<file path="src/rtl/swlogic_pkg.sv">
// Shared definitions for the switch logic array: op encoding and the
// reduction helper used by every channel.
package swlogic_pkg;

    localparam int OP_W     = 2;
    localparam int MAX_SW_W = 32;

    typedef enum logic [OP_W-1:0] {
        OP_AND  = 2'd0,
        OP_OR   = 2'd1,
        OP_XOR  = 2'd2,
        OP_XNOR = 2'd3
    } swOp_t;

    // Reduces the low 'width' bits of 'bits' with the selected op.
    // Bits above 'width' are ignored.
    function automatic logic reduce_op(input logic [MAX_SW_W-1:0] bits,
                                       input swOp_t op,
                                       input int unsigned width = MAX_SW_W);
        logic andR;
        logic orR;
        logic xorR;
        andR = 1'b1;
        orR  = 1'b0;
        xorR = 1'b0;
        for (int unsigned i = 0; i < MAX_SW_W; i++) begin
            if (i < width) begin
                andR = andR & bits[i];
                orR  = orR | bits[i];
                xorR = xorR ^ bits[i];
            end
        end
        case (op)
            OP_AND:  reduce_op = andR;
            OP_OR:   reduce_op = orR;
            OP_XOR:  reduce_op = xorR;
            default: reduce_op = ~xorR;
        endcase
    endfunction

endpackage

</file>
<file path="src/rtl/sw_debounce.sv">
// One switch bit: two-flop synchroniser followed by a debouncer that only
// accepts a new level after it has differed from the accepted level for
// DEBOUNCE_CYCLES consecutive cycles.
module sw_debounce #(
    parameter int DEBOUNCE_CYCLES = 16
) (
    input  logic clock,
    input  logic reset,
    input  logic swRaw,
    output logic swStable
);

    localparam int CNT_W = (DEBOUNCE_CYCLES < 1) ? 1 : $clog2(DEBOUNCE_CYCLES + 1);
    localparam logic [CNT_W-1:0] CNT_LAST = CNT_W'(DEBOUNCE_CYCLES - 1);

    logic             s1;
    logic             s2;
    logic [CNT_W-1:0] cnt;

    // Synchronise the raw pin, then count consecutive disagreeing cycles;
    // any cycle of agreement restarts the count so glitches are dropped.
    always_ff @(posedge clock or negedge reset) begin
        if (!reset) begin
            s1       <= 1'b0;
            s2       <= 1'b0;
            swStable <= 1'b0;
            cnt      <= '0;
        end else begin
            s1 <= swRaw;
            s2 <= s1;
            if (s2 == swStable) begin
                cnt <= '0;
            end else if (cnt == CNT_LAST) begin
                swStable <= s2;
                cnt      <= '0;
            end else begin
                cnt <= cnt + 1'b1;
            end
        end
    end

endmodule

</file>
<file path="src/rtl/switch_logic_array.sv">
// NUM_CH independent channels, each reducing SW_W debounced switch bits with
// a run-time selected op onto one registered LED.
// Optional feature: define SWLOGIC_TOGGLE_EN to make each LED a toggle flop
// that inverts on every rising edge of its channel's op result.
module switch_logic_array
    import swlogic_pkg::*;
#(
    parameter int NUM_CH          = 4,
    parameter int SW_W            = 2,
    parameter int DEBOUNCE_CYCLES = 16
) (
    input  logic                   clock,
    input  logic                   reset,
    input  logic [NUM_CH*SW_W-1:0] io_sw,
    input  logic [NUM_CH*OP_W-1:0] io_op,
    output logic [NUM_CH-1:0]      io_led,
    output logic [NUM_CH-1:0]      io_changed
);

    logic [NUM_CH*SW_W-1:0] stableBits;
    logic [NUM_CH-1:0]      opResult;
    logic [NUM_CH-1:0]      ledNext;
    logic                   armed;

    genvar g;
    generate
        for (g = 0; g < NUM_CH * SW_W; g++) begin : g_deb
            sw_debounce #(
                .DEBOUNCE_CYCLES(DEBOUNCE_CYCLES)
            ) u_deb (
                .clock   (clock),
                .reset   (reset),
                .swRaw   (io_sw[g]),
                .swStable(stableBits[g])
            );
        end
    endgenerate

    // Per-channel reduction of the accepted switch levels.
    always_comb begin
        opResult = '0;
        for (int c = 0; c < NUM_CH; c++) begin
            opResult[c] = reduce_op(MAX_SW_W'(stableBits[c*SW_W +: SW_W]),
                                    swOp_t'(io_op[c*OP_W +: OP_W]),
                                    SW_W);
        end
    end

`ifdef SWLOGIC_TOGGLE_EN
    logic [NUM_CH-1:0] resultQ;

    // Toggle on each 0->1 transition of the op result.
    always_comb begin
        ledNext = io_led ^ (opResult & ~resultQ);
    end

    // Previous op result, used for rising-edge detection.
    always_ff @(posedge clock or negedge reset) begin
        if (!reset) begin
            resultQ <= '0;
        end else if (armed) begin
            resultQ <= opResult;
        end
    end
`else
    // LED follows the op result directly.
    always_comb begin
        ledNext = opResult;
    end
`endif

    // LED and change-pulse registers; the first cycle after reset only arms
    // the block so io_changed can never fire on that cycle.
    always_ff @(posedge clock or negedge reset) begin
        if (!reset) begin
            armed      <= 1'b0;
            io_led     <= '0;
            io_changed <= '0;
        end else if (!armed) begin
            armed      <= 1'b1;
            io_changed <= '0;
        end else begin
            io_led     <= ledNext;
            io_changed <= ledNext ^ io_led;
        end
    end

endmodule

</file>
<file path="config.mk">
export PLATFORM = asap7
export DESIGN_NAME = switch_logic_array
export DESIGN_NICKNAME = d
export VERILOG_FILES = /design/src/rtl/swlogic_pkg.sv /design/src/rtl/sw_debounce.sv /design/src/rtl/switch_logic_array.sv
export SDC_FILE = /design/constraint.sdc
export NUM_CORES = 1
export LEC_CHECK = 0
export ABC_AREA = 1
export BUFFER_PORTS_ARGS = -buffer_cell BUFx4_ASAP7_75t_R
export CAP_MARGIN = 15
export CORE_AREA = 1 1 15.9 16.1
export CORNER = TC
export CTS_BUF_LIST = BUFx4_ASAP7_75t_R BUFx8_ASAP7_75t_R
export DETAILED_ROUTE_END_ITERATION = 16
export DIE_AREA = 0 0 16.9 17.1
export SLEW_MARGIN = 20
export SYNTH_ARGS = -nofsm -noshare
export SYNTH_HDL_FRONTEND = slang
export SYNTH_HIERARCHICAL = 1
export SYNTH_MINIMUM_KEEP_SIZE = 0
export SYNTH_SLANG_ARGS = --single-unit
</file>
<file path="constraint.sdc">
# times in ps, capacitances in fF
create_clock -name clock -period 521 [get_ports clock]
set_input_delay 0 -clock clock [delete_from_list [all_inputs] [get_ports clock]]
set_output_delay 0 -clock clock [all_outputs]
set_load 0.5 [all_outputs]
</file>
# [Word level (Yosys, flattened, before mapping)]
# Cells that the tools add are included.
[totals] regBits=73 input_bits=18 output_inout_bits=8 elab_cells=125
[op_classes] add_sub_neg=8 n_eq_ne=24 muxes=21 bitwise=25 reduce_logical=12
[ops] operator="$mux 5" n=16
[ops] operator="$add 5x1->5 const B" n=8
[ops] operator="$eq 5x4->1 const B" n=8
[ops] operator="$reduce_and 2->1" n=8
[ops] operator="$not 1->1" n=12
[ops] operator="$pmux 1 s3" n=4
[ops] operator="$eq 1x1->1" n=8
[ops] operator="$eq 2x1->1 const B" n=4
[ops] operator="$eq 2x2->1 const B" n=4
[ops] operator="$logic_not 2->1" n=4
[ops] operator="$and 1x1->1" n=4
[ops] operator="$mux 4" n=1
[ops] operator="$or 1x1->1" n=4
[ops] operator="$xor 1x1->1" n=4
[ops] operator="$xor 4x4->4" n=1

# [Logic depth before layout (Yosys ltp)]
# Gate-level depths: netlist (run 1).
[depth] ltp_word=5 mapped_depth=7 ltp_nobuf=7

# [Hierarchy]
# The synthesis (run 1) kept the hierarchy.
[modules_own_cells] mod="sw_debounce" n_inst=8 cells_each=31 area_each_um2=5.103 seq_area_each_um2=3.033
[modules_own_cells] mod="switch_logic_array" n_inst=1 cells_each=108 area_each_um2=13.253 seq_area_each_um2=3.412

# [Worst setup path before layout (run 1)]
# No wires, ideal clock.
[synth_path] path_type="reg-to-reg" from="register g_deb[3].u_deb.swStable" to="register io_changed[1]" setup_ps=26.0 arrival_ps=193.5 required_ps=495.0 setup_slack_ps=301.5 stages_incl_launch_ff=8 n_path_buf=0 synth_period_minus_slack_ps=219.5 cell_sequence="DFFASRHQNx1 INVx1 NOR2x1 OAI21x1 INVx2 NOR2x1 OAI21x1 AOI21x1"
[synth_via] elab_chain_len=5 word_cells_on_any_way=7 cone_classes="2 x mux; 5 x bitwise"
[synth_rtl] item="start: declaration" line="sw_debounce.sv:10" text="output logic swStable"
[synth_rtl] item="start signal: assignment" line="sw_debounce.sv:26" text="swStable <= 1'b0;"
[synth_rtl] item="start signal: assignment" line="sw_debounce.sv:34" text="swStable <= s2;"
[synth_rtl] item="$xor 1x1->1" line="swlogic_pkg.sv:30" text="xorR = xorR ^ bits[i];"
[synth_rtl] item="$not 1->1" line="swlogic_pkg.sv:37" text="default: reduce_op = ~xorR;"
[synth_rtl] item="$pmux 1 s3 *" line="swlogic_pkg.sv:33" text="case (op)"
[synth_rtl] item="$xor 4x4->4 *" line="switch_logic_array.sv:84" text="io_changed <= ledNext ^ io_led;"
[synth_rtl] item="$mux 4 *" line="switch_logic_array.sv:79" text="end else if (!armed) begin"
[synth_rtl] item="end signal: assignment" line="switch_logic_array.sv:84"
[synth_rtl] item="end: declaration" line="switch_logic_array.sv:17" text="output logic [NUM_CH-1:0] io_changed"
# Mark *: on every way between the ends. The rest lies on a longest branch, timed or not.
# A chain may end at the register's enable or synchronous reset.

# [Final worst setup path (run 1)]
[layout_path] from="register g_deb[0].u_deb.swStable" to="register io_changed[0]"
[layout_via] elab_chain_len=5 word_cells_on_any_way=7 cone_classes="2 x mux; 5 x bitwise"
[layout_rtl] item="start: declaration" line="sw_debounce.sv:10"
[layout_rtl] item="start signal: assignment" line="sw_debounce.sv:26"
[layout_rtl] item="start signal: assignment" line="sw_debounce.sv:34"
[layout_rtl] item="$xor 1x1->1" line="swlogic_pkg.sv:30"
[layout_rtl] item="$not 1->1" line="swlogic_pkg.sv:37"
[layout_rtl] item="$pmux 1 s3 *" line="swlogic_pkg.sv:33"
[layout_rtl] item="$xor 4x4->4 *" line="switch_logic_array.sv:84"
[layout_rtl] item="$mux 4 *" line="switch_logic_array.sv:79"
# Marks and branches as above.

==> summary.md, run 1 <==
| Metric | Value |
|---|---|
| Final Max Slew Viols | `0` |
| WP data required | `about 570 ps` |
| Final Cell Area | `between 60 and 70 um^2` |
| Critical path class | `reg -> reg` |
| Switching power | `slightly above 0.00009 W` |
| Setup TNS | `0 ps` |
| Vias/cell | `a little over 5` |
| Highest clock rate | `approximately 3800 MHz` |
| Worst-margin pin slew | `142.4 ps` |
| Global-route wire length before repair | `around 1400 um` |
| Total core area | `approximately 220 um^2` |
| Avg Inst Size Synth | `approximately 0.15 um^2` |
| #FFs+latches synth | `between 70 and 80` |
| Slowest CP cell | `DFFASRHQNx1` |
| Final Total Pwr | `0.0002857 W` |
| Mean routed wirelength per cell | `~1.2 um` |
| Part of the power in registers | `0.441` |
| Wire length on M2 | `around 300 um` |
| I/O pins | `26` |
| Final setup skew | `roughly 3.5 ps` |
| Max Cap Viol | `0` |
| Synth top area cells | `DFFASRHQNx1, OAI21x1, INVx1` |
| WL final | `about 770 um` |
| Slew HR | `0.5549` |
| Hold Path Depth | `6` |
| Congestion Overflow GR | `0` |
| FP Rows | `55` |
| Worst Path Arrival | `between 300 and 400 ps` |
| R2R depth | `9` |
| Hold Path Origin | `io_op[7]` |
| CP cell instances | `INVx1 > NOR2x1 > OAI21x1 > INVx2 > NOR2x1 > OAI21x1 > BUFx2 > AOI21x1 > BUFx2` |
| Crit path buf inv count | `4` |
| R2r endpoint | `io_changed[0]$_DFF_PN0_` |
| Asr flop ratio synth | `1.000` |
| Cells after Synth | `approximately 360` |
| Final HPWL DP | `553.1 um` |
| # hold bufs at CTS | `56` |
| M4 routed WL | `between 30 and 40 um` |
| Largest net degree at the start of global routing | `74` |
| Total GRT Usage | `0.03597` |
| Startpoint types | `flip-flop` |
| Family with the most delay on the worst path | `buffers and inverters` |
| Clock Latency Late Sink | `63 ps` |
| Synth area leader | `DFFASRHQNx1` |
| Number of global-route vias before repair | `around 3.2k` |
| Switching Share | `0.3195` |
| WHS Endpoint | `io_led[3]$_DFFE_PN0P_` |
| Initial Utilization | `0.2452` |
| Logic pwr share | `0.164` |
| CP Max Fanout | `6` |
| Internal power | `roughly 0.00019 W` |
| Max VDD drop | `around 1.3 mV` |
| Status | `completed` |
| YS warnings | `40` |
| Clk network pwr share | `0.395` |
| Tmin final | `263.9 ps` |
| Leakage | `~44 nW` |
| Top-count cell post-synth | `DFFASRHQNx1` |
| CTS sink cnt | `73` |
| Crit end category | `flip-flop` |
| Critical Path Source | `g_deb[0].u_deb/swStable$_DFFE_PN0P_` |
| Final hold vios | `0` |
| Die height | `17.10 um` |
| Drt initial violations | `42` |
| Via count | `between 3k and 4k` |
| Top-area cell type share of the netlist area | `0.5117` |
| Post-Place Cell Area | `approximately 63 um^2` |
| Setup Fix Bufs, Post-CTS | `0` |
| Flop2flop setup slack | `257 ps` |
| CTS H-tree lvls | `3` |
| Die Wd | `around 17 um` |
| Seq/Total Area, Yosys | `0.5117` |
| Share of cells above drive strength 1 | `0.3501` |
| Final GP Congestion | `0.5324` |
| DRC violations left | `0` |
| Worst R2R Start | `g_deb[0].u_deb/swStable$_DFFE_PN0P_` |
| CTS Buffer Depth | `2` |
| DRT Pass-1 Iters | `3` |
| Die area | `289.0 um^2` |
| Root Driver | `BUFx4` |
| Area growth from synthesis to layout | `26.75%` |
| Power Density | `between 4000 and 5000 nW/um^2` |
| Clock transition at path regs | `24 ps` |
| Nets | `530` |
| Final setup violation count | `0` |
| Synth Flop Type | `DFFASRHQNx1` |
| Fill count | `between 1k and 1.5k` |
| I/O Buffers | `25` |
| Worst hold path class | `in -> reg` |
| Top cells by count, synth | `DFFASRHQNx1, INVx1, NAND2x1, OAI21x1, NOR2x1` |
| CP max stage delay | `roughly 66 ps` |
| CTS buffer count | `9` |
| TritonCTS clock tree | `built` |
| Distinct cell type count of the synthesized netlist | `20` |
| Antenna viol nets, final | `0` |
| Post-Syn Area | `54.08 um^2` |
| Routed wl M3 | `395 um` |
| RSZ-0062 raised after global routing | `no` |
| N_diodes | `0` |
| Crit share post-route | `0.5065` |
## layer usage
layer | track usage | vias to the layer above | share of wire
M1 | - | 1313 | -
M2 | 0.07545 | 1778 | 0.40
M3 | 0.07201 | 78 | 0.51
M4 | 0.01105 | 30 | 0.048
M5 | 0.01792 | 0 | 0.044
M6 | 0 | 0 | 0
M7 | 0 | - | 0
## how the worst max path moves through the flow
stage,end,depth (start not counted)
2_1_floorplan,io_changed[1]$_DFF_PN0_,7
3_3_place_gp,io_changed[2]$_DFF_PN0_,7
3_5_place_dp,io_changed[2]$_DFF_PN0_,7
4_1_cts,io_changed[0]$_DFF_PN0_,9
5_1_grt,io_changed[0]$_DFF_PN0_,9
6_report,io_changed[0]$_DFF_PN0_,9
## sequential cells by signal, indices dropped and copies added (netlist names)
name                  cells
armed                     1
g_deb.u_deb/cnt          40
g_deb.u_deb/s1            8
g_deb.u_deb/s2            8
g_deb.u_deb/swStable      8
io_changed                4
io_led                    4
## metrics by stage
stage | utilization | hold WS (ps) | worst slack [ps] | std cells
after floorplan | - | -21.16 | 301.5 | 421
after detailed placement | 0.2839 | 12.64 | 290.9 | 555
final | 0.3108 | 2.245 | 257.1 | 627
after CTS | 0.3108 | 0.4155 | 256.4 | 627
after global routing | 0.3108 | 0.2017 | 242.3 | 627
after global placement | 0.2839 | 12.65 | 297.3 | 555
## final cells by class
| class | count | area, um^2 | share of cell area |
|---|---|---|---|
| tie | 74 | 3.237 | 0.04722 |
| timing repair buffer | 81 | 6.736 | 0.09828 |
| clock buffer | 12 | 1.443 | 0.02106 |
| sequential | 73 | 27.67 | 0.4037 |
| inverter | 69 | 3.076 | 0.04488 |
| tap | 110 | 3.208 | 0.04680 |
| clock inverter | 4 | 0.3062 | 0.004467 |
| multi-input combinational | 204 | 22.86 | 0.3335 |
## power by group through the flow
stage | Clock (W) | Combinational, W | Sequential [W]
after floorplan | 0 | 0.0000273 | 0.000128
after global placement | 0 | 0.0000394 | 0.000129
after detailed placement | 0 | 0.0000398 | 0.000130
after CTS | 0.000116 | 0.0000473 | 0.000126
after global routing | 0.000121 | 0.0000500 | 0.000127
final | 0.000113 | 0.0000468 | 0.000126
## kinds of logic (layout without fill, tap and decap cells)
logic type / after synthesis / in the layout / synth area share
AOI/OAI and AO/OA: 44 / 44 / 0.09490
xor gates and xnor gates: 16 / 16 / 0.04853
adders and majority gates: 4 / 4 / 0.009706
buffers and inverters: 70 / 166 / 0.05824
DFF: 73 / 73 / 0.5117
other: 9 / 74 / 0.007280
and+or+nand+nor: 140 / 140 / 0.2696
## worst reg2reg max path, delay by kind of cell, from the launching register on
family	cells	stage delay, ps
AND/OR/NAND/NOR	2	44
flip-flops	1	66
AO/OA/AOI/OAI	3	47
buffers and inverters	4	94
## cell usage in the layout (no fill, tap or decap), drive strengths merged
| master | count |
|---|---|
| AND2 | 20 |
| AND3 | 32 |
| AOI21 | 12 |
| BUF | 93 |
| DFFASRHQN | 73 |
| INV | 73 |
| MAJ | 4 |
| NAND2 | 44 |
| NAND3 | 8 |
| NOR2 | 36 |
| OAI21 | 32 |
| TIEHI | 74 |
| XNOR2 | 4 |
| XOR2 | 12 |
No activity file was read; power rests on OpenSTA's default activity.
==> run 2: changes to the inputs <==
==> constraint.sdc (replaced) <==
# times in ps, capacitances in fF
create_clock -name clock -period 270 [get_ports clock]
set_input_delay 0 -clock clock [delete_from_list [all_inputs] [get_ports clock]]
set_output_delay 0 -clock clock [all_outputs]
set_load 0.5 [all_outputs]
==> run 2 against run 1 <==
Against the previous run:
- count of clock-buffer cells in the layout fell by 3
- clock power up 71%
- largest cell class unchanged
- via count fell by 0.69%
- register-to-register slack lost 240 ps
- sequential power is 93% higher
- critical endpoint unchanged
- global-route usage about the same
- first-iteration DRC count up 48%
- sequential share of layout area increased by 0.15 points
- utilization down 0.11 points
- non-clock buffer count unchanged
- total power up 84%
==> summary.md, run 2 (synthesis results as in run 1) <==
| Metric | Value |
|---|---|
| Status | `completed` |
| Antenna viol nets, final | `0` |
| WL final | `771 um` |
| Largest net degree at the start of global routing | `74` |
| I/O pins | `26` |
| Top reg by flops | `g_deb.u_deb/cnt` |
| Non-Filler Instances | `around 630` |
| Wire length on M2 | `just over 300 um` |
| Routed wl M3 | `a little under 400 um` |
| Family with the most delay on the worst path | `buffers and inverters` |
| Crit path buf inv count | `4` |
| Crit end category | `flip-flop` |
| Root Driver | `BUFx4` |
| DRC violations left | `0` |
| Drt initial violations | `a little over 60` |
| Die area | `slightly below 300 um^2` |
| Max Cap Viol | `0` |
| Flop2flop setup slack | `~20 ps` |
| Final GP Congestion | `0.5340` |
| Worst-margin pin slew | `124.7 ps` |
| Critical path class | `reg -> reg` |
| Vias/cell | `between 5 and 6` |
| CTS Buffer Depth | `2` |
| Area growth from synthesis to layout | `26.29%` |
| CTS buffer count | `9` |
| Final setup skew | `~4 ps` |
| Setup ws final | `20.01 ps` |
| Via count | `about 3.2k` |
| Commonest non-fill, non-tap cells in the layout | `TIEHIx1, DFFASRHQNx1, INVx1, BUFx2, BUFx4` |
| Power Density | `slightly below 8000 nW/um^2` |
| CP cell instances | `INVx2 > NOR2x1 > OAI21x1 > INVx2 > NOR2x1 > OAI21x1 > BUFx2 > AOI21x1 > BUFx2` |
| Top Metal Used | `M5` |
| Congestion Overflow GR | `0` |
| Leakage | `around 44 nW` |
| Commonest non-fill, non-tap cell in the layout | `TIEHIx1` |
| M4 routed WL | `~30 um` |
| Clock transition at path regs | `roughly 24 ps` |
| CP max stage delay | `70 ps` |
| Final HPWL DP | `between 500 and 600 um` |
| Place WS | `39.56 ps` |
| Final Max Slew Viols | `0` |
| Number of global-route vias before repair | `between 3k and 4k` |
| Tmin final | `around 250 ps` |
| Worst path depth | `9` |
| Highest clock rate | `roughly 4000 MHz` |
| Final Hold Slack | `~5.0 ps` |
| Share of cells above drive strength 1 | `0.3540` |
| R2R depth | `9` |
| CTS H-tree lvls | `3` |
| Cells after DPL | `around 560` |
| Initial Utilization | `0.2452` |
| Critical Path Source | `g_deb[0].u_deb/swStable$_DFFE_PN0P_` |
| Max reg flops | `40` |
| Clock Latency Late Sink | `approximately 64 ps` |
| Nets | `between 500 and 600` |
| N_diodes | `0` |
| Global-route wire length before repair | `1357 um` |
| Die height | `~17 um` |
| R2r endpoint | `io_changed[0]$_DFF_PN0_` |
| CP Max Fanout | `6` |
| CP Capture Point | `io_changed[0]$_DFF_PN0_` |
| Crit share post-route | `0.9259` |
| Slew HR | `0.6103` |
| WP data required | `around 320 ps` |
| Worst Path Arrival | `between 200 and 300 ps` |
| Slowest CP cell | `DFFASRHQNx1` |
| Final hold vios | `0` |
| Die Wd | `16.90 um` |
| I/O Buffers | `25` |
| DRT Pass-1 Iters | `4` |
| Total core area | `approximately 220 um^2` |
| Setup TNS | `0 ps` |
| Total GRT Usage | `0.03604` |
| FP Rows | `between 50 and 60` |
| TritonCTS clock tree | `built` |
| Max VDD drop | `1.903 mV` |
| Mean routed wirelength per cell | `1.230 um` |
| Worst R2R Start | `g_deb[0].u_deb/swStable$_DFFE_PN0P_` |
| Worst hold path class | `in -> reg` |
| RSZ-0062 raised after global routing | `no` |
| CTS sink cnt | `73` |
| Final setup violation count | `0` |
| Startpoint types | `flip-flop` |
run 2: cell count changes in the layout (fill, tap and decap cells not counted), sizes merged:
cell,delta
BUF,-3
INV,+3
run 2: power breakdown:
part | total, W | leakage [nW] | switching, W | internal (W)
logic | 0.0000904 | 30.7 | 0.0000470 | 0.0000433
registers | 0.000243 | 11.6 | 0.0000144 | 0.000229
clock network | 0.000193 | 1.69 | 0.000122 | 0.0000712
total | 0.000527 | 44.0 | 0.000184 | 0.000343
run 2: layout make-up:
cell class                      instances  area [um^2]
Clock buffer                            9       0.9185
Clock inverter                          7       0.5540
Fill cell                            1015        152.2
Inverter                               69        3.106
Multi-Input combinational cell        204        22.86
Sequential cell                        73        27.67
Tap cell                              110        3.208
Tie cell                               74        3.237
Timing Repair Buffer                   81        6.736
run 2: what timing repair did:
item                       CTS  global route
hold endpoints to repair    89             0
setup endpoints to repair    0             1
hold buffers                56             0
setup buffers                0             0
run 2: metrics by stage:
stage	area (um^2)	total power (W)	util
3_5_place_dp	62.61	0.0003269	0.2839
2_1_floorplan	56.92	0.0003004	-
6_report	68.29	0.0005268	0.3097
3_3_place_gp	62.61	0.0003257	0.2839
5_1_grt	68.29	0.0005504	0.3097
4_1_cts	68.26	0.0005340	0.3096
run 2: worst reg2reg max path: stages (launching register included):
cell	delay, ps
DFFASRHQNx1	70
INVx2	28
NOR2x1	25
OAI21x1	25
INVx2	11
NOR2x1	13
OAI21x1	10
BUFx2	21
AOI21x1	11
BUFx2	22
run 2: how the worst min path moves through the flow:
stage,from,endpoint,slack (ps),cells past startpoint
floorplan,reset,armed$_DFF_PN0_,-21,0
global route,io_op[1],io_led[0]$_DFFE_PN0P_,0.5,6
finish,io_op[3],io_changed[1]$_DFF_PN0_,5,6
global placement,io_sw[0],g_deb[0].u_deb/s1$_DFF_PN0_,13,1
CTS,io_op[3],io_changed[1]$_DFF_PN0_,2,6
detailed placement,io_sw[0],g_deb[0].u_deb/s1$_DFF_PN0_,13,1
run 2: layer usage:
| layer | vias to the layer above | global-route usage |
|---|---|---|
| M6 | 0 | 0 |
| M7 | - | 0 |
| M2 | 1762 | 0.07850 |
| M3 | 76 | 0.06935 |
| M4 | 28 | 0.01092 |
| M5 | 0 | 0.01875 |
| M1 | 1311 | - |
==> run 3: changes to the inputs <==
--- a/config.mk
+++ b/config.mk
@@ -5,14 +5,13 @@
 export SDC_FILE = /design/constraint.sdc
 export NUM_CORES = 1
 export LEC_CHECK = 0
-export ABC_AREA = 1
 export BUFFER_PORTS_ARGS = -buffer_cell BUFx4_ASAP7_75t_R
 export CAP_MARGIN = 15
-export CORE_AREA = 1 1 15.9 16.1
+export CORE_AREA = 1 1 14.8 15
 export CORNER = TC
 export CTS_BUF_LIST = BUFx4_ASAP7_75t_R BUFx8_ASAP7_75t_R
 export DETAILED_ROUTE_END_ITERATION = 16
-export DIE_AREA = 0 0 16.9 17.1
+export DIE_AREA = 0 0 15.8 16
 export SLEW_MARGIN = 20
 export SYNTH_ARGS = -nofsm -noshare
 export SYNTH_HDL_FRONTEND = slang
==> run 3 against run 2 <==
Against the previous run:
- die area fell by 13%
- synthesized area decreased by 14%
- clock power is 5% higher
- critical path depth decreased by 3
==> summary.md, run 3 <==
| Metric | Value |
|---|---|
| Worst hold path class | `in -> reg` |
| CTS sink cnt | `73` |
| Crit path buf inv count | `2` |
| Slowest CP cell | `DFFASRHQNx1` |
| Clock Latency Late Sink | `around 63 ps` |
| CTS Buffer Depth | `2` |
| Cells after Synth | `about 280` |
| Switching power | `~0.00017 W` |
| Die height | `~16 um` |
| Top-area cell type share of the netlist area | `0.5984` |
| Max Cap Viol | `0` |
| Switching Share | `0.3241` |
| Synth Flop Type | `DFFASRHQNx1` |
| Initial Utilization | `0.2439` |
| CTS H-tree lvls | `3` |
| Top reg by flops | `g_deb.u_deb/cnt` |
| CP max stage delay | `about 70 ps` |
| Avg Inst Size Synth | `approximately 0.17 um^2` |
| Synth top area cells | `DFFASRHQNx1, XOR2x2, OAI21x1` |
| Final Max Slew Viols | `0` |
| Clock transition at path regs | `between 20 and 25 ps` |
| Tmin final | `about 240 ps` |
| Total GRT Usage | `0.03598` |
| Via count | `between 2k and 3k` |
| Crit end category | `flip-flop` |
| Final GP Congestion | `0.5053` |
| DRT Pass-1 Iters | `4` |
| Seq/Total Area, Yosys | `0.5984` |
| Post-Syn Area | `around 46 um^2` |
| WP data required | `313 ps` |
| Setup Fix Bufs, Post-CTS | `0` |
| Die area | `252.8 um^2` |
| Worst-margin pin slew | `between 100 and 150 ps` |
| Startpoint types | `flip-flop` |
| Global-route wire length before repair | `1193 um` |
| Mean routed wirelength per cell | `about 1.3 um` |
| Final setup violation count | `0` |
| Wire length on M2 | `between 200 and 300 um` |
| RSZ-0062 raised after global routing | `no` |
| Family with the most delay on the worst path | `flip-flops` |
| DRC violations left | `0` |
| TritonCTS clock tree | `built` |
| Die Wd | `approximately 16 um` |
| Max VDD drop | `between 2 and 2.5 mV` |
| Top-count cell post-synth | `DFFASRHQNx1` |
| Worst Path Arrival | `about 280 ps` |
| Clk network pwr share | `0.387` |
| Part of the power in registers | `0.467` |
| Final Total Pwr | `0.0005228 W` |
| Highest clock rate | `between 4000 and 5000 MHz` |
| FP Rows | `51` |
| Congestion Overflow GR | `0` |
| I/O pins | `26` |
| Leakage | `around 38 nW` |
| YS warnings | `40` |
| Commonest non-fill, non-tap cells in the layout | `TIEHIx1, DFFASRHQNx1, BUFx2, INVx1, BUFx4` |
| CP Max Fanout | `4` |
| Slew HR | `0.6299` |
| Share of cells above drive strength 1 | `0.3239` |
| I/O Buffers | `25` |
| CTS buffer count | `9` |
| Antenna viol nets, final | `0` |
| Top cells by count, synth | `DFFASRHQNx1, INVx1, AND3x1` |
| Largest net degree at the start of global routing | `74` |
| Distinct cell type count of the synthesized netlist | `18` |
| Asr flop ratio synth | `1.000` |
| Final hold vios | `0` |
| Critical path class | `reg -> reg` |
| Setup TNS | `0 ps` |
| Power Density | `approximately 8800 nW/um^2` |
| #FFs+latches synth | `between 70 and 80` |
| Max reg flops | `40` |
| Area growth from synthesis to layout | `28.91%` |
| Commonest non-fill, non-tap cell in the layout | `TIEHIx1` |
| Cells after DPL | `between 400 and 500` |
| Nets | `between 400 and 500` |
| Vias/cell | `5.381` |
| CP cell instances | `INVx1 > XOR2x1 > OA211x2 > OR3x1 > BUFx2 > OAI21x1` |
| Total core area | `189.6 um^2` |
| Flop2flop setup slack | `about 29 ps` |
| Root Driver | `BUFx4` |
| # hold bufs at CTS | `44` |
| WL final | `about 700 um` |
| M4 routed WL | `44 um` |
| Status | `completed` |
| Number of global-route vias before repair | `roughly 2.7k` |
| Logic pwr share | `0.147` |
| Crit share post-route | `0.8916` |
| Routed wl M3 | `between 300 and 400 um` |
| Final setup skew | `around 4 ps` |
| Drt initial violations | `79` |
| Internal power | `approximately 0.00035 W` |
| N_diodes | `0` |
| Non-Filler Instances | `about 530` |
| Final HPWL DP | `484.3 um` |
| Synth area leader | `DFFASRHQNx1` |
==> run 3: tightest hold or removal path: cells and delay by family <==
kind | cells | cell delay (ps)
buffers and inverters | 2 | 41
AO/OA/AOI/OAI | 2 | 25
AND/OR/NAND/NOR | 1 | 17
==> run 3: cell families (layout without fill, tap and decap cells) <==
logic type | after synthesis | after routing | share of synthesized area
AOI/OAI and AO/OA | 44 | 44 | 0.1059
DFF | 73 | 73 | 0.5984
buffers and inverters | 37 | 123 | 0.03499
adders and majority gates | 4 | 4 | 0.01135
xor gates and xnor gates | 20 | 20 | 0.07062
and+or+nand+nor | 88 | 88 | 0.1702
other | 9 | 74 | 0.008512
==> run 3: through the flow <==
| step | hold slack, ps | utilization | setup slack, ps | instance area, um^2 |
|---|---|---|---|---|
| after detailed placement | 12.63 | 0.2885 | 44.03 | 54.70 |
| after global placement | 12.53 | 0.2885 | 47.09 | 54.70 |
| final | 4.998 | 0.3144 | 29.26 | 59.62 |
| after CTS | 3.158 | 0.3144 | 30.22 | 59.62 |
| after global routing | 3.027 | 0.3144 | 21.58 | 59.62 |
| after floorplan | -21.16 | - | 50.88 | 49.09 |
==> run 3: final cells by class <==
cell class,instances,area [um^2]
multi-input combinational,156,16.56
tap,102,2.974
clock buffer,10,1.094
fill,871,130.0
inverter,37,1.618
clock inverter,6,0.5103
tie,74,3.237
timing repair buffer,70,5.949
sequential,73,27.67
==> run 3: path summary, 6_finish.rpt <==
check	from	to	cells after the start
setup / recovery	g_deb[7].u_deb/swStable$_DFFE_PN0P_	io_led[3]$_DFFE_PN0P_	6
setup reg to reg	g_deb[7].u_deb/swStable$_DFFE_PN0P_	io_led[3]$_DFFE_PN0P_	6
hold reg to reg	g_deb[2].u_deb/s1$_DFF_PN0_	g_deb[2].u_deb/s2$_DFF_PN0_	1
hold / removal	io_op[6]	io_changed[3]$_DFF_PN0_	5
max in group asynchronous	reset	io_led[0]$_DFFE_PN0P_	5
min in group asynchronous	reset	g_deb[2].u_deb/s1$_DFF_PN0_	5
==> run 3: power by group through the flow <==
stage	clock network, W	registers [W]	logic [W]
floorplan	0	0.000249	0.0000436
finish	0.000202	0.000244	0.0000768
global placement	0	0.000250	0.0000650
detailed placement	0	0.000251	0.0000660
CTS	0.000208	0.000244	0.0000771
global route	0.000218	0.000245	0.0000814
==> run 3: routing by layer <==
layer / GRT usage / vias up / share of wire
M7: 0 / - / 0
M6: 0 / 0 / 0
M5: 0.01033 / 0 / 0.017
M4: 0.01948 / 19 / 0.063
M3: 0.07245 / 96 / 0.51
M2: 0.07386 / 1617 / 0.40
M1: - / 1109 / -
